This design was run with modified .lib files in place of the original ASAP7 PDK's. Gate delays, capacitances and power were changed (see the excerpt below), so these are not the results of the original ASAP7. The PDK's .lef, .gds and wire RC files are unchanged.

<file path="src/rtl/decode_stage.sv">
// RV32I decode stage: decodes IF/ID, reads the register file, detects load-use hazards
// and registers the result into ID/EX. Define DECODE_ILLEGAL_EN to flag illegal opcodes.
module decode_stage #(
  parameter int DATA_W = 32
) (
  input  logic              clk,
  input  logic              rst,
  input  logic              if_valid,
  input  logic [31:0]       if_instr,
  input  logic [31:0]       if_pc,
  output logic              if_ready,
  output logic [4:0]        rf_rs1,
  output logic [4:0]        rf_rs2,
  input  logic [DATA_W-1:0] rf_rd1,
  input  logic [DATA_W-1:0] rf_rd2,
  input  logic              ex_stall,
  input  logic              ex_flush,
  output logic              id_valid,
  output logic [31:0]       id_pc,
  output logic [DATA_W-1:0] id_rs1_data,
  output logic [DATA_W-1:0] id_rs2_data,
  output logic [DATA_W-1:0] id_imm,
  output logic [4:0]        id_rs1,
  output logic [4:0]        id_rs2,
  output logic [4:0]        id_rd,
  output logic [2:0]        id_funct3,
  output logic [3:0]        id_alu_op,
  output logic              id_alu_src,
  output logic              id_pc_src_a,
  output logic              id_mem_read,
  output logic              id_mem_write,
  output logic              id_reg_write,
  output logic              id_branch,
  output logic              id_jump,
  output logic              id_jalr,
  output logic              id_illegal
);

  localparam logic [6:0] OPC_LUI    = 7'b0110111;
  localparam logic [6:0] OPC_AUIPC  = 7'b0010111;
  localparam logic [6:0] OPC_JAL    = 7'b1101111;
  localparam logic [6:0] OPC_JALR   = 7'b1100111;
  localparam logic [6:0] OPC_BRANCH = 7'b1100011;
  localparam logic [6:0] OPC_LOAD   = 7'b0000011;
  localparam logic [6:0] OPC_STORE  = 7'b0100011;
  localparam logic [6:0] OPC_OPIMM  = 7'b0010011;
  localparam logic [6:0] OPC_OP     = 7'b0110011;

  localparam logic [3:0] ALU_ADD   = 4'd0;
  localparam logic [3:0] ALU_SUB   = 4'd1;
  localparam logic [3:0] ALU_SLL   = 4'd2;
  localparam logic [3:0] ALU_SLT   = 4'd3;
  localparam logic [3:0] ALU_SLTU  = 4'd4;
  localparam logic [3:0] ALU_XOR   = 4'd5;
  localparam logic [3:0] ALU_SRL   = 4'd6;
  localparam logic [3:0] ALU_SRA   = 4'd7;
  localparam logic [3:0] ALU_OR    = 4'd8;
  localparam logic [3:0] ALU_AND   = 4'd9;
  localparam logic [3:0] ALU_PASSB = 4'd10;

  typedef struct packed {
    logic              valid;
    logic [31:0]       pc;
    logic [DATA_W-1:0] rs1_data;
    logic [DATA_W-1:0] rs2_data;
    logic [DATA_W-1:0] imm;
    logic [4:0]        rs1;
    logic [4:0]        rs2;
    logic [4:0]        rd;
    logic [2:0]        funct3;
    logic [3:0]        alu_op;
    logic              alu_src;
    logic              pc_src_a;
    logic              mem_read;
    logic              mem_write;
    logic              reg_write;
    logic              branch;
    logic              jump;
    logic              jalr;
    logic              illegal;
  } idex_t;

  function automatic logic [3:0] alu_sel(input logic [2:0] f3, input logic f7b5, input logic is_op);
    case (f3)
      3'b000:  alu_sel = (is_op && f7b5) ? ALU_SUB : ALU_ADD;
      3'b001:  alu_sel = ALU_SLL;
      3'b010:  alu_sel = ALU_SLT;
      3'b011:  alu_sel = ALU_SLTU;
      3'b100:  alu_sel = ALU_XOR;
      3'b101:  alu_sel = f7b5 ? ALU_SRA : ALU_SRL;
      3'b110:  alu_sel = ALU_OR;
      default: alu_sel = ALU_AND;
    endcase
  endfunction

  logic [6:0]        opcode;
  logic [4:0]        rs1, rs2, rd;
  logic [2:0]        funct3;
  logic              f7b5;
  logic [DATA_W-1:0] imm_i, imm_s, imm_b, imm_u, imm_j;
  logic              uses_rs1, uses_rs2, hazard;
  idex_t             dec, ex_d, ex_q;

  assign opcode = if_instr[6:0];
  assign rd     = if_instr[11:7];
  assign funct3 = if_instr[14:12];
  assign rs1    = if_instr[19:15];
  assign rs2    = if_instr[24:20];
  assign f7b5   = if_instr[30];
  assign rf_rs1 = rs1;
  assign rf_rs2 = rs2;

  assign imm_i = {{(DATA_W-12){if_instr[31]}}, if_instr[31:20]};
  assign imm_s = {{(DATA_W-12){if_instr[31]}}, if_instr[31:25], if_instr[11:7]};
  assign imm_b = {{(DATA_W-13){if_instr[31]}}, if_instr[31], if_instr[7], if_instr[30:25],
                  if_instr[11:8], 1'b0};
  assign imm_u = {{(DATA_W-31){if_instr[31]}}, if_instr[30:12], 12'b0};
  assign imm_j = {{(DATA_W-21){if_instr[31]}}, if_instr[31], if_instr[19:12], if_instr[20],
                  if_instr[30:21], 1'b0};

  // Unrecognised opcodes fall through the case with every control at 0, i.e. a NOP.
  always_comb begin
    dec          = '0;
    dec.valid    = 1'b1;
    dec.pc       = if_pc;
    dec.rs1_data = rf_rd1;
    dec.rs2_data = rf_rd2;
    dec.imm      = imm_i;
    dec.rs1      = rs1;
    dec.rs2      = rs2;
    dec.rd       = rd;
    dec.funct3   = funct3;
    uses_rs1     = 1'b0;
    uses_rs2     = 1'b0;
    case (opcode)
      OPC_LUI:    begin dec.imm = imm_u; dec.alu_op = ALU_PASSB; dec.alu_src = 1'b1;
                        dec.reg_write = 1'b1; end
      OPC_AUIPC:  begin dec.imm = imm_u; dec.alu_src = 1'b1; dec.pc_src_a = 1'b1;
                        dec.reg_write = 1'b1; end
      OPC_JAL:    begin dec.imm = imm_j; dec.alu_src = 1'b1; dec.pc_src_a = 1'b1;
                        dec.jump = 1'b1; dec.reg_write = 1'b1; end
      OPC_JALR:   begin dec.alu_src = 1'b1; dec.jump = 1'b1; dec.jalr = 1'b1;
                        dec.reg_write = 1'b1; uses_rs1 = 1'b1; end
      OPC_BRANCH: begin dec.imm = imm_b; dec.branch = 1'b1; uses_rs1 = 1'b1; uses_rs2 = 1'b1; end
      OPC_LOAD:   begin dec.alu_src = 1'b1; dec.mem_read = 1'b1; dec.reg_write = 1'b1;
                        uses_rs1 = 1'b1; end
      OPC_STORE:  begin dec.imm = imm_s; dec.alu_src = 1'b1; dec.mem_write = 1'b1;
                        uses_rs1 = 1'b1; uses_rs2 = 1'b1; end
      OPC_OPIMM:  begin dec.alu_op = alu_sel(funct3, f7b5, 1'b0); dec.alu_src = 1'b1;
                        dec.reg_write = 1'b1; uses_rs1 = 1'b1; end
      OPC_OP:     begin dec.alu_op = alu_sel(funct3, f7b5, 1'b1); dec.reg_write = 1'b1;
                        uses_rs1 = 1'b1; uses_rs2 = 1'b1; end
      default:    ;
    endcase
    if (rd == 5'd0) dec.reg_write = 1'b0;
`ifdef DECODE_ILLEGAL_EN
    dec.illegal = !(opcode inside {OPC_LUI, OPC_AUIPC, OPC_JAL, OPC_JALR, OPC_BRANCH,
                                   OPC_LOAD, OPC_STORE, OPC_OPIMM, OPC_OP});
`endif
  end

  assign hazard = ex_q.valid && ex_q.mem_read && (ex_q.rd != 5'd0) && if_valid &&
                  ((uses_rs1 && rs1 == ex_q.rd) || (uses_rs2 && rs2 == ex_q.rd));

  assign if_ready = !rst || ex_flush || (!ex_stall && !hazard);

  // Flush, bubble and empty slots all load an all-zero entry.
  always_comb begin
    ex_d = ex_q;
    if (ex_flush)      ex_d = '0;
    else if (ex_stall) ex_d = ex_q;
    else if (hazard)   ex_d = '0;
    else if (if_valid) ex_d = dec;
    else               ex_d = '0;
  end

  always_ff @(posedge clk) begin
    if (!rst) ex_q <= '0;
    else      ex_q <= ex_d;
  end

  assign id_valid     = ex_q.valid;
  assign id_pc        = ex_q.pc;
  assign id_rs1_data  = ex_q.rs1_data;
  assign id_rs2_data  = ex_q.rs2_data;
  assign id_imm       = ex_q.imm;
  assign id_rs1       = ex_q.rs1;
  assign id_rs2       = ex_q.rs2;
  assign id_rd        = ex_q.rd;
  assign id_funct3    = ex_q.funct3;
  assign id_alu_op    = ex_q.alu_op;
  assign id_alu_src   = ex_q.alu_src;
  assign id_pc_src_a  = ex_q.pc_src_a;
  assign id_mem_read  = ex_q.mem_read;
  assign id_mem_write = ex_q.mem_write;
  assign id_reg_write = ex_q.reg_write;
  assign id_branch    = ex_q.branch;
  assign id_jump      = ex_q.jump;
  assign id_jalr      = ex_q.jalr;
  assign id_illegal   = ex_q.illegal;

endmodule
</file>
<file path="config.mk">
export PLATFORM = asap7
export DESIGN_NAME = decode_stage
export DESIGN_NICKNAME = d
export VERILOG_FILES = /design/src/rtl/decode_stage.sv
export SDC_FILE = /design/constraint.sdc
export NUM_CORES = 1
export LEC_CHECK = 0
export BUFFER_PORTS_ARGS = -buffer_cell BUFx2_ASAP7_75t_R
export CAP_MARGIN = 20
export CORE_MARGIN = 2.5
export CORE_UTILIZATION = 40
export CORNER = TC
export CTS_CLUSTER_DIAMETER = 40
export DETAILED_ROUTE_END_ITERATION = 12
export PLACE_DENSITY = 0.75
export SLEW_MARGIN = 25
export SYNTH_ARGS = -nofsm -noshare
export SYNTH_HDL_FRONTEND = slang
export SYNTH_SLANG_ARGS = --single-unit
export TC_NLDM_LIB_FILES = /design/modified/asap7sc7p5t_AO_RVT_TT_nldm_211120.lib /design/modified/asap7sc7p5t_INVBUF_RVT_TT_nldm_220122.lib /design/modified/asap7sc7p5t_OA_RVT_TT_nldm_211120.lib /design/modified/asap7sc7p5t_SIMPLE_RVT_TT_nldm_211120.lib /design/modified/asap7sc7p5t_SEQ_RVT_TT_nldm_220123.lib
</file>
<file path="constraint.sdc">
# times in ps, capacitances in fF
create_clock -name clk -period 240 [get_ports clk]
set_clock_uncertainty 15 [all_clocks]
set_input_delay 24 -clock clk [delete_from_list [all_inputs] [get_ports clk]]
set_output_delay 24 -clock clk [all_outputs]
set_load 5 [all_outputs]
</file>
<file path="asap7_excerpts/config.mk">
# Some lines of asap7/config.mk
# A value set with ?= is a default, which the design's own settings replace.
export DONT_USE_CELLS          = *x1p*_ASAP7* *xp*_ASAP7*
export DONT_USE_CELLS          += SDF* ICG*
export IO_PLACER_H             ?= M4
export IO_PLACER_V             ?= M5
export PLACE_DENSITY ?= 0.60
export MIN_ROUTING_LAYER       ?= M2
export MIN_CLK_ROUTING_LAYER   ?= M4
export MAX_ROUTING_LAYER       ?= M7
</file>
<file path="asap7_excerpts/tech.lef">
# Some lines of asap7/lef/asap7_tech_1x_201209.lef
LAYER M2
  TYPE ROUTING ;
  DIRECTION HORIZONTAL ;
  WIDTH 0.018 ;
  PITCH 0.045 0.036 ;
END M2
LAYER M3
  TYPE ROUTING ;
  DIRECTION VERTICAL ;
  PITCH 0.036 ;
  WIDTH 0.018 ;
END M3
LAYER M4
  TYPE ROUTING ;
  DIRECTION HORIZONTAL ;
  PITCH 0.048 ;
  WIDTH 0.024 ;
END M4
LAYER M5
  TYPE ROUTING ;
  DIRECTION VERTICAL ;
  PITCH 0.048 ;
  WIDTH 0.024 ;
END M5
LAYER M6
  TYPE ROUTING ;
  DIRECTION HORIZONTAL ;
  PITCH 0.064 ;
  WIDTH 0.032 ;
END M6
LAYER M7
  TYPE ROUTING ;
  DIRECTION VERTICAL ;
  PITCH 0.064 ;
  WIDTH 0.032 ;
  TYPE ROUTING ;
  DIRECTION VERTICAL ;
END M7
# Some lines of asap7/lef/asap7sc7p5t_28_R_1x_220121a.lef
SITE asap7sc7p5t
  CLASS CORE ;
  SIZE 0.054 BY 0.270 ;
END asap7sc7p5t
</file>
<file path="asap7_excerpts/setRC.tcl">
# Some lines of asap7/setRC.tcl
# kohm/um and fF/um, for estimates until the routed wires are extracted.
set_layer_rc -layer M2 -resistance 4.62311E-02 -capacitance 1.84542E-01
set_layer_rc -layer M3 -resistance 3.63251E-02 -capacitance 1.53955E-01
set_layer_rc -layer M4 -resistance 2.03083E-02 -capacitance 1.89434E-01
set_layer_rc -layer M5 -resistance 1.93005E-02 -capacitance 1.71593E-01
set_layer_rc -layer M6 -resistance 1.18619E-02 -capacitance 1.76146E-01
set_layer_rc -layer M7 -resistance 1.25311E-02 -capacitance 1.47030E-01
set_wire_rc -signal -resistance 3.23151E-02 -capacitance 1.73323E-01
set_wire_rc -clock -resistance 5.13971E-02 -capacitance 1.44549E-01
</file>
<file path="asap7_excerpts/modified/cells.lib">
/* modified .lib: these are not the original PDK's values */
/* Excerpt of the modified library that the flow read. It holds, for a selection of cell families,
   the type with the most total area after synthesis (run 1). It also covers part of the worst setup
   path after layout (run 1). Some of that path's arcs have their delay table, with only the index
   points near the path's slews and loads. Where several tables fit an arc's edges, the slowest sets
   its delay; tables that set no delay on this path are left out. Further tables are examples, with
   their first few index points only. All files have the units and conditions of the first. Other
   cells, attributes and tables are omitted. */
/* /design/modified/asap7sc7p5t_AO_RVT_TT_nldm_211120.lib (modified) */
library (asap7sc7p5t_AO_RVT_TT_nldm_211120) {
  delay_model : table_lookup;
  capacitive_load_unit (1,ff);
  leakage_power_unit : "1pW";
  time_unit : "1ps";
  voltage_unit : "1V";
  nom_voltage : 0.7;
  lu_table_template (delay_template_7x7_x1) {
    variable_1 : input_net_transition;
    variable_2 : total_output_net_capacitance;
  }
  power_lut_template (power_template_7x7_x1) {
    variable_1 : input_transition_time;
    variable_2 : total_output_net_capacitance;
  }
  cell (AO221x1_ASAP7_75t_R) {
    area : 0.1458;
    pin (Y) {
      direction : output;
      function : "(A1 * A2) + (B1 * B2) + (C)";
      timing () {
        related_pin : "B2";
        timing_sense : positive_unate;
        timing_type : combinational;
        when : "(A1 * !A2 * B1 * !C)";
        cell_rise (delay_template_7x7_x1) {
          index_1 ("10, 20");
          index_2 ("0.72, 1.44");
          values ( \
            "16.3413, 18.888", \
            "17.8469, 20.3835" \
          );
        }
      }
    }
    pin (A1) {
      direction : input;
      capacitance : 0.514382;
    }
    pin (A2) {
      direction : input;
      capacitance : 0.476991;
    }
    pin (B1) {
      direction : input;
      capacitance : 0.564441;
    }
    pin (B2) {
      direction : input;
      capacitance : 0.5286;
    }
    pin (C) {
      direction : input;
      capacitance : 0.525007;
    }
  }
  cell (AO32x1_ASAP7_75t_R) {
    area : 0.11664;
    leakage_power () {
      value : 193.885;
    }
    pin (Y) {
      direction : output;
      function : "(A1 * A2 * A3) + (B1 * B2)";
      internal_power () {
        related_pin : "B2";
        when : "(!A1 * !A2 * !A3 * B1)";
        rise_power (power_template_7x7_x1) {
          index_1 ("5, 10, 20");
          index_2 ("0.72, 1.44");
          values ( \
            "0.0924597, 0.0958131", \
            "0.0901881, 0.0935028", \
            "0.0867023, 0.0891782" \
          );
        }
      }
    }
    pin (A1) {
      direction : input;
      capacitance : 0.547615;
    }
    pin (A2) {
      direction : input;
      capacitance : 0.45439;
    }
    pin (A3) {
      direction : input;
      capacitance : 0.507206;
    }
    pin (B1) {
      direction : input;
      capacitance : 0.482926;
    }
    pin (B2) {
      direction : input;
      capacitance : 0.437235;
    }
  }
}
/* /design/modified/asap7sc7p5t_INVBUF_RVT_TT_nldm_220122.lib (modified) */
library (asap7sc7p5t_INVBUF_RVT_TT_nldm_211120) {
  lu_table_template (delay_template_7x7_x1) {
    variable_1 : input_net_transition;
    variable_2 : total_output_net_capacitance;
  }
  power_lut_template (power_template_7x7_x1) {
    variable_1 : input_transition_time;
    variable_2 : total_output_net_capacitance;
  }
  cell (BUFx2_ASAP7_75t_R) {
    area : 0.0729;
    leakage_power () {
      value : 291.952;
    }
    pin (Y) {
      direction : output;
      function : "A";
    }
    pin (A) {
      direction : input;
      capacitance : 0.486194;
    }
  }
  cell (BUFx3_ASAP7_75t_R) {
    area : 0.08748;
    pin (Y) {
      direction : output;
      function : "A";
      timing () {
        related_pin : "A";
        timing_sense : positive_unate;
        timing_type : combinational;
        cell_fall (delay_template_7x7_x1) {
          index_1 ("20, 40");
          index_2 ("1.44, 2.88");
          values ( \
            "16.9573, 18.662", \
            "21.736, 23.5294" \
          );
        }
      }
    }
    pin (A) {
      direction : input;
      capacitance : 0.572927;
    }
  }
  cell (INVx1_ASAP7_75t_R) {
    area : 0.04374;
    leakage_power () {
      value : 78.273;
    }
    pin (Y) {
      direction : output;
      function : "!A";
      timing () {
        related_pin : "A";
        timing_sense : negative_unate;
        timing_type : combinational;
        cell_rise (delay_template_7x7_x1) {
          index_1 ("5, 10");
          index_2 ("0.72, 1.44, 2.88");
          values ( \
            "4.69686, 6.69205, 10.5913", \
            "5.91556, 7.89881, 11.7728" \
          );
        }
      }
      internal_power () {
        related_pin : "A";
        rise_power (power_template_7x7_x1) {
          index_1 ("5, 10, 20");
          index_2 ("0.72, 1.44");
          values ( \
            "0.0996923, 0.102301", \
            "0.0953143, 0.0977752", \
            "0.0937793, 0.0953348" \
          );
        }
      }
    }
    pin (A) {
      direction : input;
      capacitance : 0.818305;
    }
  }
}
/* /design/modified/asap7sc7p5t_OA_RVT_TT_nldm_211120.lib (modified) */
library (asap7sc7p5t_OA_RVT_TT_nldm_211120) {
  lu_table_template (delay_template_7x7_x1) {
    variable_1 : input_net_transition;
    variable_2 : total_output_net_capacitance;
  }
  cell (OA211x2_ASAP7_75t_R) {
    area : 0.11664;
    leakage_power () {
      value : 194.889;
    }
    pin (Y) {
      direction : output;
      function : "(A1 * B * C) + (A2 * B * C)";
      timing () {
        related_pin : "A1";
        timing_sense : positive_unate;
        timing_type : combinational;
        cell_rise (delay_template_7x7_x1) {
          index_1 ("5, 10");
          index_2 ("1.44, 2.88, 5.76");
          values ( \
            "18.7554, 21.7403, 26.7237", \
            "19.76, 22.7485, 27.7261" \
          );
        }
      }
    }
    pin (A1) {
      direction : input;
      capacitance : 0.502735;
    }
    pin (A2) {
      direction : input;
      capacitance : 0.532415;
    }
    pin (B) {
      direction : input;
      capacitance : 0.405626;
    }
    pin (C) {
      direction : input;
      capacitance : 0.416588;
    }
  }
}
/* /design/modified/asap7sc7p5t_SIMPLE_RVT_TT_nldm_211120.lib (modified) */
library (asap7sc7p5t_SIMPLE_RVT_TT_nldm_211120) {
  lu_table_template (delay_template_7x7_x1) {
    variable_1 : input_net_transition;
    variable_2 : total_output_net_capacitance;
  }
  cell (AND2x2_ASAP7_75t_R) {
    area : 0.08748;
    leakage_power () {
      value : 205.207;
    }
    pin (Y) {
      direction : output;
      function : "(A * B)";
    }
    pin (A) {
      direction : input;
      capacitance : 0.492993;
    }
    pin (B) {
      direction : input;
      capacitance : 0.536848;
    }
  }
  cell (AND5x1_ASAP7_75t_R) {
    area : 0.11664;
    pin (Y) {
      direction : output;
      function : "(A * B * C * D * E)";
      timing () {
        related_pin : "E";
        timing_sense : positive_unate;
        timing_type : combinational;
        cell_rise (delay_template_7x7_x1) {
          index_1 ("5, 10, 20");
          index_2 ("5.76, 11.52, 23.04");
          values ( \
            "35.1703, 48.8293, 75.3171", \
            "35.7378, 49.3926, 75.8826", \
            "36.6609, 50.3111, 76.7961" \
          );
        }
      }
    }
    pin (A) {
      direction : input;
      capacitance : 0.525763;
    }
    pin (B) {
      direction : input;
      capacitance : 0.477015;
    }
    pin (C) {
      direction : input;
      capacitance : 0.476069;
    }
    pin (D) {
      direction : input;
      capacitance : 0.477536;
    }
    pin (E) {
      direction : input;
      capacitance : 0.515124;
    }
  }
  cell (NAND2x1_ASAP7_75t_R) {
    area : 0.08748;
    leakage_power () {
      value : 112.22;
    }
    pin (Y) {
      direction : output;
      function : "(!A) + (!B)";
      timing () {
        related_pin : "B";
        timing_sense : negative_unate;
        timing_type : combinational;
        cell_fall (delay_template_7x7_x1) {
          index_1 ("10, 20");
          index_2 ("0.72, 1.44");
          values ( \
            "5.94492, 7.50038", \
            "7.45753, 9.56942" \
          );
        }
      }
    }
    pin (A) {
      direction : input;
      capacitance : 1.20802;
    }
    pin (B) {
      direction : input;
      capacitance : 1.2082;
    }
  }
  cell (NOR2x1_ASAP7_75t_R) {
    area : 0.08748;
    leakage_power () {
      value : 166.587;
    }
    pin (Y) {
      direction : output;
      function : "(!A * !B)";
      timing () {
        related_pin : "A";
        timing_sense : negative_unate;
        timing_type : combinational;
        cell_rise (delay_template_7x7_x1) {
          index_1 ("5, 10, 20");
          index_2 ("0.72, 1.44");
          values ( \
            "9.21118, 11.9957", \
            "10.7035, 13.51", \
            "13.0728, 16.1957" \
          );
        }
      }
    }
    pin (A) {
      direction : input;
      capacitance : 1.07146;
    }
    pin (B) {
      direction : input;
      capacitance : 1.08838;
    }
  }
  cell (OR2x2_ASAP7_75t_R) {
    area : 0.08748;
    leakage_power () {
      value : 238.796;
    }
    pin (Y) {
      direction : output;
      function : "(A) + (B)";
      timing () {
        related_pin : "A";
        timing_sense : positive_unate;
        timing_type : combinational;
        cell_rise (delay_template_7x7_x1) {
          index_1 ("5, 10, 20");
          index_2 ("1.44, 2.88, 5.76");
          values ( \
            "15.5128, 18.3414, 23.4015", \
            "16.9919, 19.8339, 24.8963", \
            "19.8153, 22.6206, 27.6809" \
          );
        }
      }
    }
    pin (A) {
      direction : input;
      capacitance : 0.542187;
    }
    pin (B) {
      direction : input;
      capacitance : 0.557217;
    }
  }
  cell (TIELOx1_ASAP7_75t_R) {
    area : 0.04374;
    leakage_power () {
      value : 4.22175;
    }
    pin (L) {
      direction : output;
      function : "0";
    }
  }
  cell (XOR2x2_ASAP7_75t_R) {
    area : 0.16038;
    leakage_power () {
      value : 306.298;
    }
    pin (Y) {
      direction : output;
      function : "(A * !B) + (!A * B)";
      timing () {
        related_pin : "A";
        timing_sense : negative_unate;
        timing_type : combinational;
        when : "B";
        cell_rise (delay_template_7x7_x1) {
          index_1 ("5, 10, 20");
          index_2 ("1.44, 2.88");
          values ( \
            "19.9432, 22.3064", \
            "20.9548, 23.3139", \
            "22.9735, 25.3074" \
          );
        }
      }
    }
    pin (A) {
      direction : input;
      capacitance : 0.911629;
    }
    pin (B) {
      direction : input;
      capacitance : 0.962311;
    }
  }
}
/* /design/modified/asap7sc7p5t_SEQ_RVT_TT_nldm_220123.lib (modified) */
library (asap7sc7p5t_SEQ_RVT_TT_nldm_220123) {
  lu_table_template (delay_template_7x7) {
    variable_1 : input_net_transition;
    variable_2 : total_output_net_capacitance;
  }
  power_lut_template (passive_power_template_7x1) {
    variable_1 : input_transition_time;
  }
  cell (DFFHQNx1_ASAP7_75t_R) {
    area : 0.2916;
    leakage_power () {
      value : 523.8;
    }
    pin (QN) {
      direction : output;
      function : "IQN";
      timing () {
        related_pin : "CLK";
        timing_sense : non_unate;
        timing_type : rising_edge;
        cell_fall (delay_template_7x7) {
          index_1 ("10, 20, 40");
          index_2 ("1.44, 2.88");
          values ( \
            "50.2718, 58.2558", \
            "53.4138, 61.3961", \
            "58.8181, 66.7988" \
          );
        }
      }
    }
    pin (CLK) {
      direction : input;
      capacitance : 0.50322;
      internal_power () {
        when : "(!D * !QN)";
        fall_power (passive_power_template_7x1) {
          index_1 ("5, 10, 20");
          values ( \
            "0.545145, 0.541885, 0.536281" \
          );
        }
      }
    }
    pin (D) {
      direction : input;
      capacitance : 0.592351;
    }
    ff (IQN,IQNN) {
      clocked_on : "CLK";
      next_state : "!D";
    }
  }
}
</file>
The following results are with the modified .lib, not the original.
# The excerpt's cells in the synthesized netlist (run 1)
[synth_cells_by_type] cell_type="DFFHQNx1" n=159 area_um2=46.364
[synth_cells_by_type] cell_type="AO32x1" n=135 area_um2=15.746
[synth_cells_by_type] cell_type="INVx1" n=170 area_um2=7.436
[synth_cells_by_type] cell_type="BUFx2" n=58 area_um2=4.228
[synth_cells_by_type] cell_type="OA211x2" n=17 area_um2=1.983
[synth_cells_by_type] cell_type="AND2x2" n=22 area_um2=1.925
[synth_cells_by_type] cell_type="XOR2x2" n=8 area_um2=1.283
[synth_cells_by_type] cell_type="AO221x1" n=6 area_um2=0.875
[synth_cells_by_type] cell_type="BUFx3" n=6 area_um2=0.525
[synth_cells_by_type] cell_type="NAND2x1" n=6 area_um2=0.525
[synth_cells_by_type] cell_type="AND5x1" n=4 area_um2=0.467
[synth_cells_by_type] cell_type="NOR2x1" n=4 area_um2=0.350
[synth_cells_by_type] cell_type="OR2x2" n=2 area_um2=0.175
[synth_cells_by_type] cell_type="TIELOx1" n=1 area_um2=0.044
[synth_cells_by_type] cell_type="types not in the excerpt (19)" n=107 area_um2=11.533
[synth_cells_by_type] cell_type="total" n=705 area_um2=93.458

# Slew, load and delay along the final worst setup path (run 1)
# With extracted wires. A load is pins plus wire; the timer also models wire resistance, so a delay can differ from the table's value at that load.
[layout_path_start] kind="reg2out" launch_clock_arrival_ps=61.3
[layout_path_arcs] cell_type="DFFHQNx1" pins="CLK->QN" edge_in_out="rise->fall" input_wire_delay_ps=0.0 input_transition_ps=14.2 output_load_fF=2.68 cell_delay_ps=58.2 t_out_ps=119.6
[layout_path_arcs] cell_type="BUFx3" pins="A->Y" edge_in_out="fall->fall" input_wire_delay_ps=0.4 input_transition_ps=32.8 output_load_fF=2.85 cell_delay_ps=21.7 t_out_ps=141.6
[layout_path_arcs] cell_type="XOR2x2" pins="A->Y" edge_in_out="fall->rise" input_wire_delay_ps=0.2 input_transition_ps=9.2 output_load_fF=0.63 cell_delay_ps=19.5 t_out_ps=161.3
[layout_path_arcs] cell_type="AND5x1" pins="E->Y" edge_in_out="rise->rise" input_wire_delay_ps=0.0 input_transition_ps=5.7 output_load_fF=1.71 cell_delay_ps=25.6 t_out_ps=187.0
[layout_path_arcs] cell_type="AO221x1" pins="B2->Y" edge_in_out="rise->rise" input_wire_delay_ps=0.2 input_transition_ps=14.3 output_load_fF=1.30 cell_delay_ps=19.0 t_out_ps=206.1
[layout_path_arcs] cell_type="NAND2x1" pins="B->Y" edge_in_out="rise->fall" input_wire_delay_ps=0.1 input_transition_ps=12.5 output_load_fF=1.30 cell_delay_ps=7.6 t_out_ps=213.9
[layout_path_arcs] cell_type="BUFx6f" pins="A->Y" edge_in_out="fall->fall" input_wire_delay_ps=0.1 input_transition_ps=13.9 output_load_fF=6.07 cell_delay_ps=16.1 t_out_ps=230.1
[layout_capture] arrival_time_ps=231.1 required_time_ps=201.0 setup_slack_ps=-30.1

The following results are with the modified .lib, not the original.
==> results.yml, run 1 <==
synth:
  yosysWarnings: 1
  synth_compound_area_share_pct: 27.3
  seq_area_frac_synth_pct: 49.6
  synth_cell_types: 33
  syn_area_um2: 93.5
  yosys.area_share.simple_pct: 7.10
  synth_most_common_cell: "INVx1"
  synth_comb_area_leader: "compound AO/OA/AOI/OAI gates"
  synth-seq-cells: 159
  synth.largest_area_cell: "DFFHQNx1"
  synth_fa_ha_area_share_pct: 0
  synth.avg_cell_area_um2: 0.133
  yosys-top-cells-count: "INVx1 (170), DFFHQNx1 (159), AO32x1 (135), BUFx2 (58), AO21x1 (25)"
  synthArstFlopShare_pct: 0
  synth_ff_type: "DFFHQNx1"
  synth_fp_nets: 838
  syn_inst: 705
  yosys.area.top_type_share_pct: 49.6
  synthXorXnorAreaFrac_pct: 1.37
  synth_area_leaders: "DFFHQNx1 (50%), AO32x1 (17%), INVx1 (8.0%)"
global_routing:
  grt_pass1_vias: 8531
  use_m4_pct: 6.69
  grt_usage_pct: 9.40
  grt_overflow_total: 0
  m2_usage_pct: 18.4
  grt.busiest_layer: "M2"
  grt_use_m3_pct: 17.3
  grt_pass1_wl_mm: 4.85
  grt_max_degree: 66
cells_and_area:
  synthToLayoutAreaGrowth_pct: 77.4
  final_layout_size_suffix_gt1_share_pct: 63.9
  n_fill_cell: 905
  postLayoutCellArea_um2: 166
  nets: 1639
  antenna_cells: 0
placement:
  dp_hpwl_mm: 2.33
  gp_congestion: 0.556
  place_ws_ps: 5.12
  port_buffers: 302
  place_area_um2: 116
worst_setup_path:
  worst-setup-path-type: "reg -> out"
  critical_path.startpoint: "id_rd[1]$_SDFFE_PP0N_"
  cp_cell_sequence: "BUFx3, XOR2x2, AND5x1, AO221x1, NAND2x1, BUFx6f"
  worstRegToRegCells: 11
  cpPeakStageDelay_ps: 58
  critPathMaxFanout: 3
  start_kind: "register"
  worst_setup_path_end_kind: "primary output"
  worstSetupEndpoint: "if_ready"
  arrival_ps: 231
  slowest_stage: "DFFHQNx1"
  r2r-end: "id_imm[11]$_SDFFE_PP0N_"
  regToRegSetupSlack_ps: -23
  r2r-start: "id_rd[3]$_SDFFE_PP0N_"
  cp.required_ps: 201
routing:
  drt_iter0_drc: 333
  wl_m3_mm: 2.02
  drt.antenna.violating_nets: 0
  dr.pass1.iters: 4
  drc: 0
  vias_per_cell: 6.78
  vias: 11000
  wire_per_inst_um: 2.59
  dr_wl_m4_um: 707
  wl_m2_mm: 1.21
  totalWireLength_mm: 4.22
floorplanning:
  io_pins: 304
  initial_utilization_pct: 41.3
  die_y_um: 20.3
  core.rowCount: 55
  dieArea_um2: 411
  core_um2: 226
  dieWidth_um: 20.3
sta:
  final-hold-violation-count: 2
  layout_setup_ws_ps: -30.1
  slew_headroom_pct: 68.8
  hold_ws_ps: -2.64
  fmax_mhz: 3700
  drv_slew: 0
  fin_crit_sh_pct: 113
  rsz0062_at_grt: "yes"
  worst_slew_pin_slew_ps: 100
  setup-violations-final: 151
  layout_min_cycle_time_ps: 270
status:
  violations: "hold timing, setup timing"
  status: "finished, violations left"
clocking:
  numCtsBuffers: 17
  htree_levels: 4
  cts_tree: "done"
  clock-sinks: 159
  clkLatencyLatePin_ps: 65
  clk_path_buf_depth: 2
  cts_root_buffer: "BUFx4"
  clk_pin_slew_ps: 15
pwr:
  cellLeakagePower_nw: 333
  p_per_area_nw_per_um2: 10600
  ir_drop_uv: 5790
worst_hold_path:
  hold_path_class: "in -> reg"
flow_run:
  maxCapViolCount: 0
-- through the flow --
stage	utilization, %	cells	TNS (ps)	power, W
3_3_place_gp	51.1	1071	0	0.000978
4_1_cts	61.5	1334	-28.0	0.00166
3_5_place_dp	51.1	1071	0	0.000979
5_1_grt	73.3	1629	-2953	0.00180
6_report	73.3	1629	-2122	0.00176
2_1_floorplan	-	705	0	0.000916
-- kinds of logic after synthesis --
| group | after synthesis |
|---|---|
| other cells | 1 |
| xor+xnor | 8 |
| buf+inv | 245 |
| simple gates | 71 |
| flops | 159 |
| compound gates | 221 |
-- final cells by class --
cell class                      count  area (µm²)  area share (%)
Timing Repair Buffer              856        68.9            41.5
Sequential cell                   159        46.4            28.0
Multi-Input combinational cell    300        33.6            20.3
Inverter                          171        7.51            4.53
Clock buffer                       17        3.37            2.03
Tap cell                          110        3.21            1.93
Clock inverter                     15        2.87            1.73
Tie cell                            1      0.0437          0.0264
-- sequential cells by signal, indices dropped and copies added (netlist names), 3 cells and up --
signal,count
id_alu_op,4
id_funct3,3
id_imm,32
id_pc,32
id_rd,5
id_rs1,5
id_rs1_data,32
id_rs2,5
id_rs2_data,32
-- routing by layer --
layer  up-vias  share of wire [%]
M7           -                  0
M6           0                  0
M5           2                6.7
M4         190                 17
M3        1178                 48
M2        5592                 29
M1        4077                  -
-- critical path, delay by kind of cell, from the launching register on --
kind                   cells  cell delay [ps]
AO/OA/AOI/OAI              1               19
buffers and inverters      2               38
XOR/XNOR                   1               19
flip-flops                 1               58
AND/OR/NAND/NOR            2               33
-- where the power goes --
group | internal (W) | switching, W
sequential | 0.000768 | 0.00000595
combinational | 0.000161 | 0.000171
clock | 0.000248 | 0.000409
-- timing repair --
| action | CTS | global route |
|---|---|---|
| hold endpoints to repair | 155 | 155 |
| gates cloned | 0 | 18 |
| hold buffers | 224 | 272 |
| setup endpoints to repair | 1 | 153 |
| setup buffers | 7 | 17 |
| pin swaps | 6 | 84 |
| gates resized for setup | 5 | 87 |
-- how the worst min path moves through the flow --
| stage | cells past startpoint | start | end | slack, ps |
|---|---|---|---|---|
| 5_1_grt | 4 | if_instr[12] | id_funct3[0]$_SDFFE_PP0N_ | -6 |
| 4_1_cts | 3 | if_instr[28] | id_imm[8]$_SDFFE_PP0N_ | -35 |
| 3_3_place_gp | 2 | rf_rd1[31] | id_rs1_data[31]$_SDFFE_PP0N_ | 26 |
| 3_5_place_dp | 2 | rf_rd1[23] | id_rs1_data[23]$_SDFFE_PP0N_ | 26 |
| 2_1_floorplan | 1 | rf_rd1[0] | id_rs1_data[0]$_SDFFE_PP0N_ | 13 |
| 6_report | 4 | if_instr[12] | id_funct3[0]$_SDFFE_PP0N_ | -3 |
-- cell usage in the layout (no fill, tap or decap), drive strengths merged, types with 8 or more instances in the layout --
master / count
AND2: 22
AO32: 135
AO21: 25
BUF: 873
OA21: 17
OA211: 17
INV: 180
XOR2: 8
DFFHQN: 159
AND4: 8
AND3: 20
AO22: 16
Note: power is estimated with default switching activity, not from simulation.
==> run 2: changes to the inputs <==
- BUFFER_PORTS_ARGS: -buffer_cell BUFx2_ASAP7_75t_R -> not set
- DONT_BUFFER_PORTS: not set -> 1
- PLACE_DENSITY: 0.75 -> 0.63
The following results are with the modified .lib, not the original.
==> run 2 against run 1 <==
- the flow still finishes with violations (hold timing, setup timing)
- worst setup slack worse by 2.9 ps
- sequential power about the same
- die area unchanged
- critical path depth unchanged
- maximum frequency down 1.1%
- total power down 10%
- first-iteration DRC count up 22%
- combinational power down 37%
- clock power down 8.8%
- core utilization down 18 points
- critical path type unchanged
- largest power group unchanged
==> results.yml, run 2 (synthesized netlist as in run 1, its figures left out) <==
pwr:
  ir_drop_uv: 4780
  cellLeakagePower_nw: 218
  p_per_area_nw_per_um2: 12700
status:
  status: "finished, violations left"
  violations: "hold timing, setup timing"
placement:
  place_area_um2: 93.0
  dp.cells: 764
  gp_congestion: 0.553
  place_ws_ps: 6.06
  dp_hpwl_mm: 2.24
  port_buffers: 0
sta:
  layout_setup_ws_ps: -33.1
  worst_slew_pin_slew_ps: 113
  setup-violations-final: 77
  layout_min_cycle_time_ps: 273
  hold_ws_ps: -37.6
  fmax_mhz: 3660
  slew_headroom_pct: 64.7
  rsz0062_at_grt: "yes"
  fin_crit_sh_pct: 114
  final-hold-violation-count: 149
  drv_slew: 0
worst_setup_path:
  r2r-end: "id_rs1_data[18]$_SDFFE_PP0N_"
  critPathBufInv: 1
  arrival_ps: 234
  worst_setup_path_end_kind: "primary output"
  critPathMaxFanout: 3
  cpPeakStageDelay_ps: 57
  slowest_stage: "DFFHQNx1"
  worst-setup-path-type: "reg -> out"
  cp_cell_sequence: "XOR2x2, AND5x1, AND4x1, AO221x1, NAND2x1, BUFx6f"
  cp_top_family: "flip-flops"
  start_kind: "register"
  r2r-start: "id_rd[0]$_SDFFE_PP0N_"
  regToRegSetupSlack_ps: -9
  cp.depth: 6
  worstRegToRegCells: 9
  cp.required_ps: 201
routing:
  drt.antenna.violating_nets: 0
  dr.pass1.iters: 4
  drt_iter0_drc: 407
  vias_per_cell: 7.49
  totalWireLength_mm: 3.45
  wire_per_inst_um: 2.99
  vias: 8647
  drc: 0
cells_and_area:
  final_common_cell: "BUFx2"
  final_cells: 1155
  mostFrequentLayoutCells: "BUFx2 (354), INVx1 (170), DFFHQNx1 (159)"
  final_util_pct: 55.1
  final_layout_size_suffix_gt1_share_pct: 46.4
  synthToLayoutAreaGrowth_pct: 33.4
  antenna_cells: 0
  nets: 1166
  postLayoutCellArea_um2: 125
worst_hold_path:
  hold_path_class: "in -> reg"
  min-delay-start: "if_instr[15]"
  holdPathStages: 2
  whs_endpoint: "id_rs1[0]$_SDFFE_PP0N_"
floorplanning:
  core_um2: 226
  io_pins: 304
  initial_utilization_pct: 41.3
  core.rowCount: 55
  dieArea_um2: 411
  dieWidth_um: 20.3
  die_y_um: 20.3
clocking:
  cts_tree: "done"
  clk_pin_slew_ps: 14
  cts_root_buffer: "BUFx4"
  clk_path_buf_depth: 2
  clock-sinks: 159
  htree_levels: 4
  numCtsBuffers: 17
  clkLatencyLatePin_ps: 63
global_routing:
  grt_pass1_vias: 6854
  grt_usage_pct: 8.38
  grt_overflow_total: 0
  grt_pass1_wl_mm: 4.23
  grt_max_degree: 57
flow_run:
  maxCapViolCount: 0
[run 2: changes by cell type in the layout (fill, tap and decap cells not counted), moves of 9 or more]
cell,delta
AO22x1,+12
AO22x2,-12
BUFx12f,-22
BUFx2,-431
BUFx3,-10
BUFx6f,-9
[run 2: worst max-delay path by stage]
stage	to	startpoint
6_report	if_ready	id_rd[0]$_SDFFE_PP0N_
5_1_grt	if_ready	id_rd[0]$_SDFFE_PP0N_
4_1_cts	if_ready	id_rd[2]$_SDFFE_PP0N_
3_5_place_dp	id_pc[13]$_SDFFE_PP0N_	id_rd[0]$_SDFFE_PP0N_
3_3_place_gp	id_pc[17]$_SDFFE_PP0N_	id_rd[0]$_SDFFE_PP0N_
2_1_floorplan	id_imm[25]$_SDFFE_PP0N_	id_rd[4]$_SDFFE_PP0N_
[run 2: layout make-up]
| cell class | instances | area, µm² |
|---|---|---|
| Inverter | 171 | 7.51 |
| Clock buffer | 18 | 3.69 |
| Tap cell | 110 | 3.21 |
| Clock inverter | 13 | 1.12 |
| Multi-Input combinational cell | 300 | 33.4 |
| Fill cell | 975 | 102 |
| Sequential cell | 159 | 46.4 |
| Tie cell | 1 | 0.0437 |
| Timing Repair Buffer | 383 | 29.3 |
[run 2: power breakdown]
part | internal (W) | leakage (nW) | switching (W) | total (W)
sequential | 0.000770 | 79.8 | 0.00000583 | 0.000776
clock | 0.000254 | 13.9 | 0.000345 | 0.000599
combinational | 0.0000860 | 124 | 0.000124 | 0.000210
[run 2: routing by layer]
layer  track usage, %  wire, µm
M2               14.5       962
M3               15.7      1560
M4               7.27       633
M5               4.06       292
M6                  0         0
M7                  0         0
[run 2: repair_timing]
item                                    4_1_cts  5_1_grt
pin swaps                                     4        6
resized for setup                             1       10
setup buffers                                 4        1
endpoints found under the setup margin        1        2
gates cloned                                  0        1
hold buffers                                161      194
hold endpoints to repair                    159      152
[run 2: metrics by stage]
stage | setup TNS, ps | total power (W)
global route | -844 | 0.00162
floorplan | 0 | 0.000916
finish | -225 | 0.00158
CTS | -33.3 | 0.00154
detailed placement | 0 | 0.000914
global placement | 0 | 0.000912
==> run 3: changes to the inputs <==
- PLACE_DENSITY: 0.63 -> not set
- PLACE_DENSITY_LB_ADDON: not set -> 0.2
The following results are with the modified .lib, not the original.
==> run 3 against run 2 <==
- the run still ends with hold timing, setup timing unresolved
- core utilization increased by 3.9 points
- via count is 4.0% higher
- sequential cell count did not move
- total power grew 3.9%
- worst hold slack better by 4.5 ps
- register-to-register slack worse by 17 ps
- sequential power is essentially flat
- wire length is 5.7% higher
- non-clock buffer count up 47
- critical path depth increased by 1
- global-route usage barely moved
- die area unchanged
- critical endpoint unchanged
==> results.yml, run 3 (synthesized netlist as in run 1, its figures left out) <==
status:
  status: "finished, violations left"
  violations: "hold timing, setup timing"
placement:
  gp_congestion: 0.561
  port_buffers: 0
  dp.cells: 763
  place_ws_ps: 2.27
  dp_hpwl_mm: 2.26
worst_setup_path:
  cp_cell_sequence: "BUFx3, AND4x1, AOI211x1, AND5x1, AO221x1, NAND2x1, BUFx6f"
  critPathMaxFanout: 3
  critPathBufInv: 2
  worst_setup_path_end_kind: "primary output"
  r2r-start: "id_rd[0]$_SDFFE_PP0N_"
  start_kind: "register"
  cp.required_ps: 201
  arrival_ps: 230
  worst-setup-path-type: "reg -> out"
  slowest_stage: "DFFHQNx1"
  cpPeakStageDelay_ps: 56
  critical_path.startpoint: "id_rd[0]$_SDFFE_PP0N_"
  cp_top_family: "flip-flops"
routing:
  vias_per_cell: 7.48
  drt.antenna.violating_nets: 0
  dr.pass1.iters: 4
  wire_per_inst_um: 3.03
  dr_wl_m4_um: 722
  wl_m3_mm: 1.61
  drc: 0
  drt_iter0_drc: 340
  routed.top_layer: "M5"
  totalWireLength_mm: 3.65
  wl_m2_mm: 1.04
  vias: 8993
sta:
  worst_slew_pin_slew_ps: 86.5
  layout_setup_ws_ps: -28.8
  drv_slew: 0
  setup-violations-final: 133
  fin_crit_sh_pct: 112
  hold_ws_ps: -33.2
  rsz0062_at_grt: "yes"
  slew_headroom_pct: 73.0
  final-hold-violation-count: 149
  fmax_mhz: 3720
  layout_min_cycle_time_ps: 269
global_routing:
  grt_pass1_vias: 6774
  grt_pass1_wl_mm: 4.23
  grt_max_degree: 56
  grt_usage_pct: 8.40
  grt_overflow_total: 0
floorplanning:
  die_y_um: 20.3
  core_um2: 226
  initial_utilization_pct: 41.3
  io_pins: 304
  core.rowCount: 55
  dieArea_um2: 411
  dieWidth_um: 20.3
worst_hold_path:
  min-delay-start: "if_instr[15]"
  hold_path_class: "in -> reg"
cells_and_area:
  n_fill_cell: 1017
  final_common_cell: "BUFx2"
  final_cells: 1203
  antenna_cells: 0
  multiInputGateArea_um2: 33.6
  regArea_um2: 46.4
  final_layout_size_suffix_gt1_share_pct: 49.8
  synthToLayoutAreaGrowth_pct: 42.8
  nets: 1213
  mostFrequentLayoutCells: "BUFx2 (364), INVx1 (170), DFFHQNx1 (159)"
clocking:
  clkLatencyLatePin_ps: 62
  cts_root_buffer: "BUFx4"
  clk_pin_slew_ps: 13
  clk_path_buf_depth: 2
  cts_tree: "done"
  htree_levels: 4
  numCtsBuffers: 17
  clock-sinks: 159
pwr:
  ir_drop_uv: 5060
  p_per_area_nw_per_um2: 12300
  cellLeakagePower_nw: 252
flow_run:
  maxCapViolCount: 0
## run 3: changes by cell type in the layout (fill, tap and decap cells not counted), sizes merged
cell | previous run | this run
INV | 184 | 183
BUF | 401 | 450
## run 3: report_power, final
group / total, W / internal [W] / switching, W
registers: 0.000775 / 0.000770 / 0.00000557
logic: 0.000246 / 0.000110 / 0.000136
clock network: 0.000626 / 0.000279 / 0.000347
total: 0.00165 / 0.00116 / 0.000488
## run 3: area by class of cell
| class | count | area share, % |
|---|---|---|
| clock inverters | 12 | 0.787 |
| repair buffers | 430 | 28.2 |
| inverters | 171 | 5.63 |
| well taps | 110 | 2.40 |
| multi-input cells | 300 | 25.2 |
| clock buffers | 20 | 3.08 |
| flip-flops and latches | 159 | 34.7 |
| tie cells | 1 | 0.0328 |
## run 3: per-stage QoR
step	utilization [%]	hold slack (ps)	TNS (ps)	cell area [µm²]	power [W]
2_1_floorplan	-	13.2	0	93.5	0.000916
3_3_place_gp	41.2	13.4	0	93.1	0.000913
3_5_place_dp	41.2	13.5	0	93.1	0.000914
4_1_cts	49.2	-41.7	-39.6	111	0.00157
5_1_grt	59.0	-37.5	-2337	133	0.00168
6_report	59.0	-33.2	-1706	133	0.00165
## run 3: final timing paths
kind / endpoint / slack (ps) / depth (start not counted)
hold / removal: id_rs1[0]$_SDFFE_PP0N_ / -33 / 2
hold reg to reg: id_rs1_data[7]$_SDFFE_PP0N_ / 54 / 2
setup reg to reg: id_rs1_data[23]$_SDFFE_PP0N_ / -25 / 10
setup / recovery: if_ready / -29 / 7
## run 3: per-layer routing
layer  GRT usage (%)  up-vias
M5              3.63        0
M4              7.33      221
M2              15.1     4538
M3              15.5     1009
M6                 0        0
M1                 -     3225
M7                 0        -
## run 3: repair_timing
action / 4_1_cts / 5_1_grt
endpoints found under the setup margin: 3 / 151
pin swaps: 21 / 104
endpoints found under the hold margin: 159 / 151
hold buffers: 162 / 202
setup buffers: 7 / 13
resized for setup: 7 / 86
cloned: 2 / 23
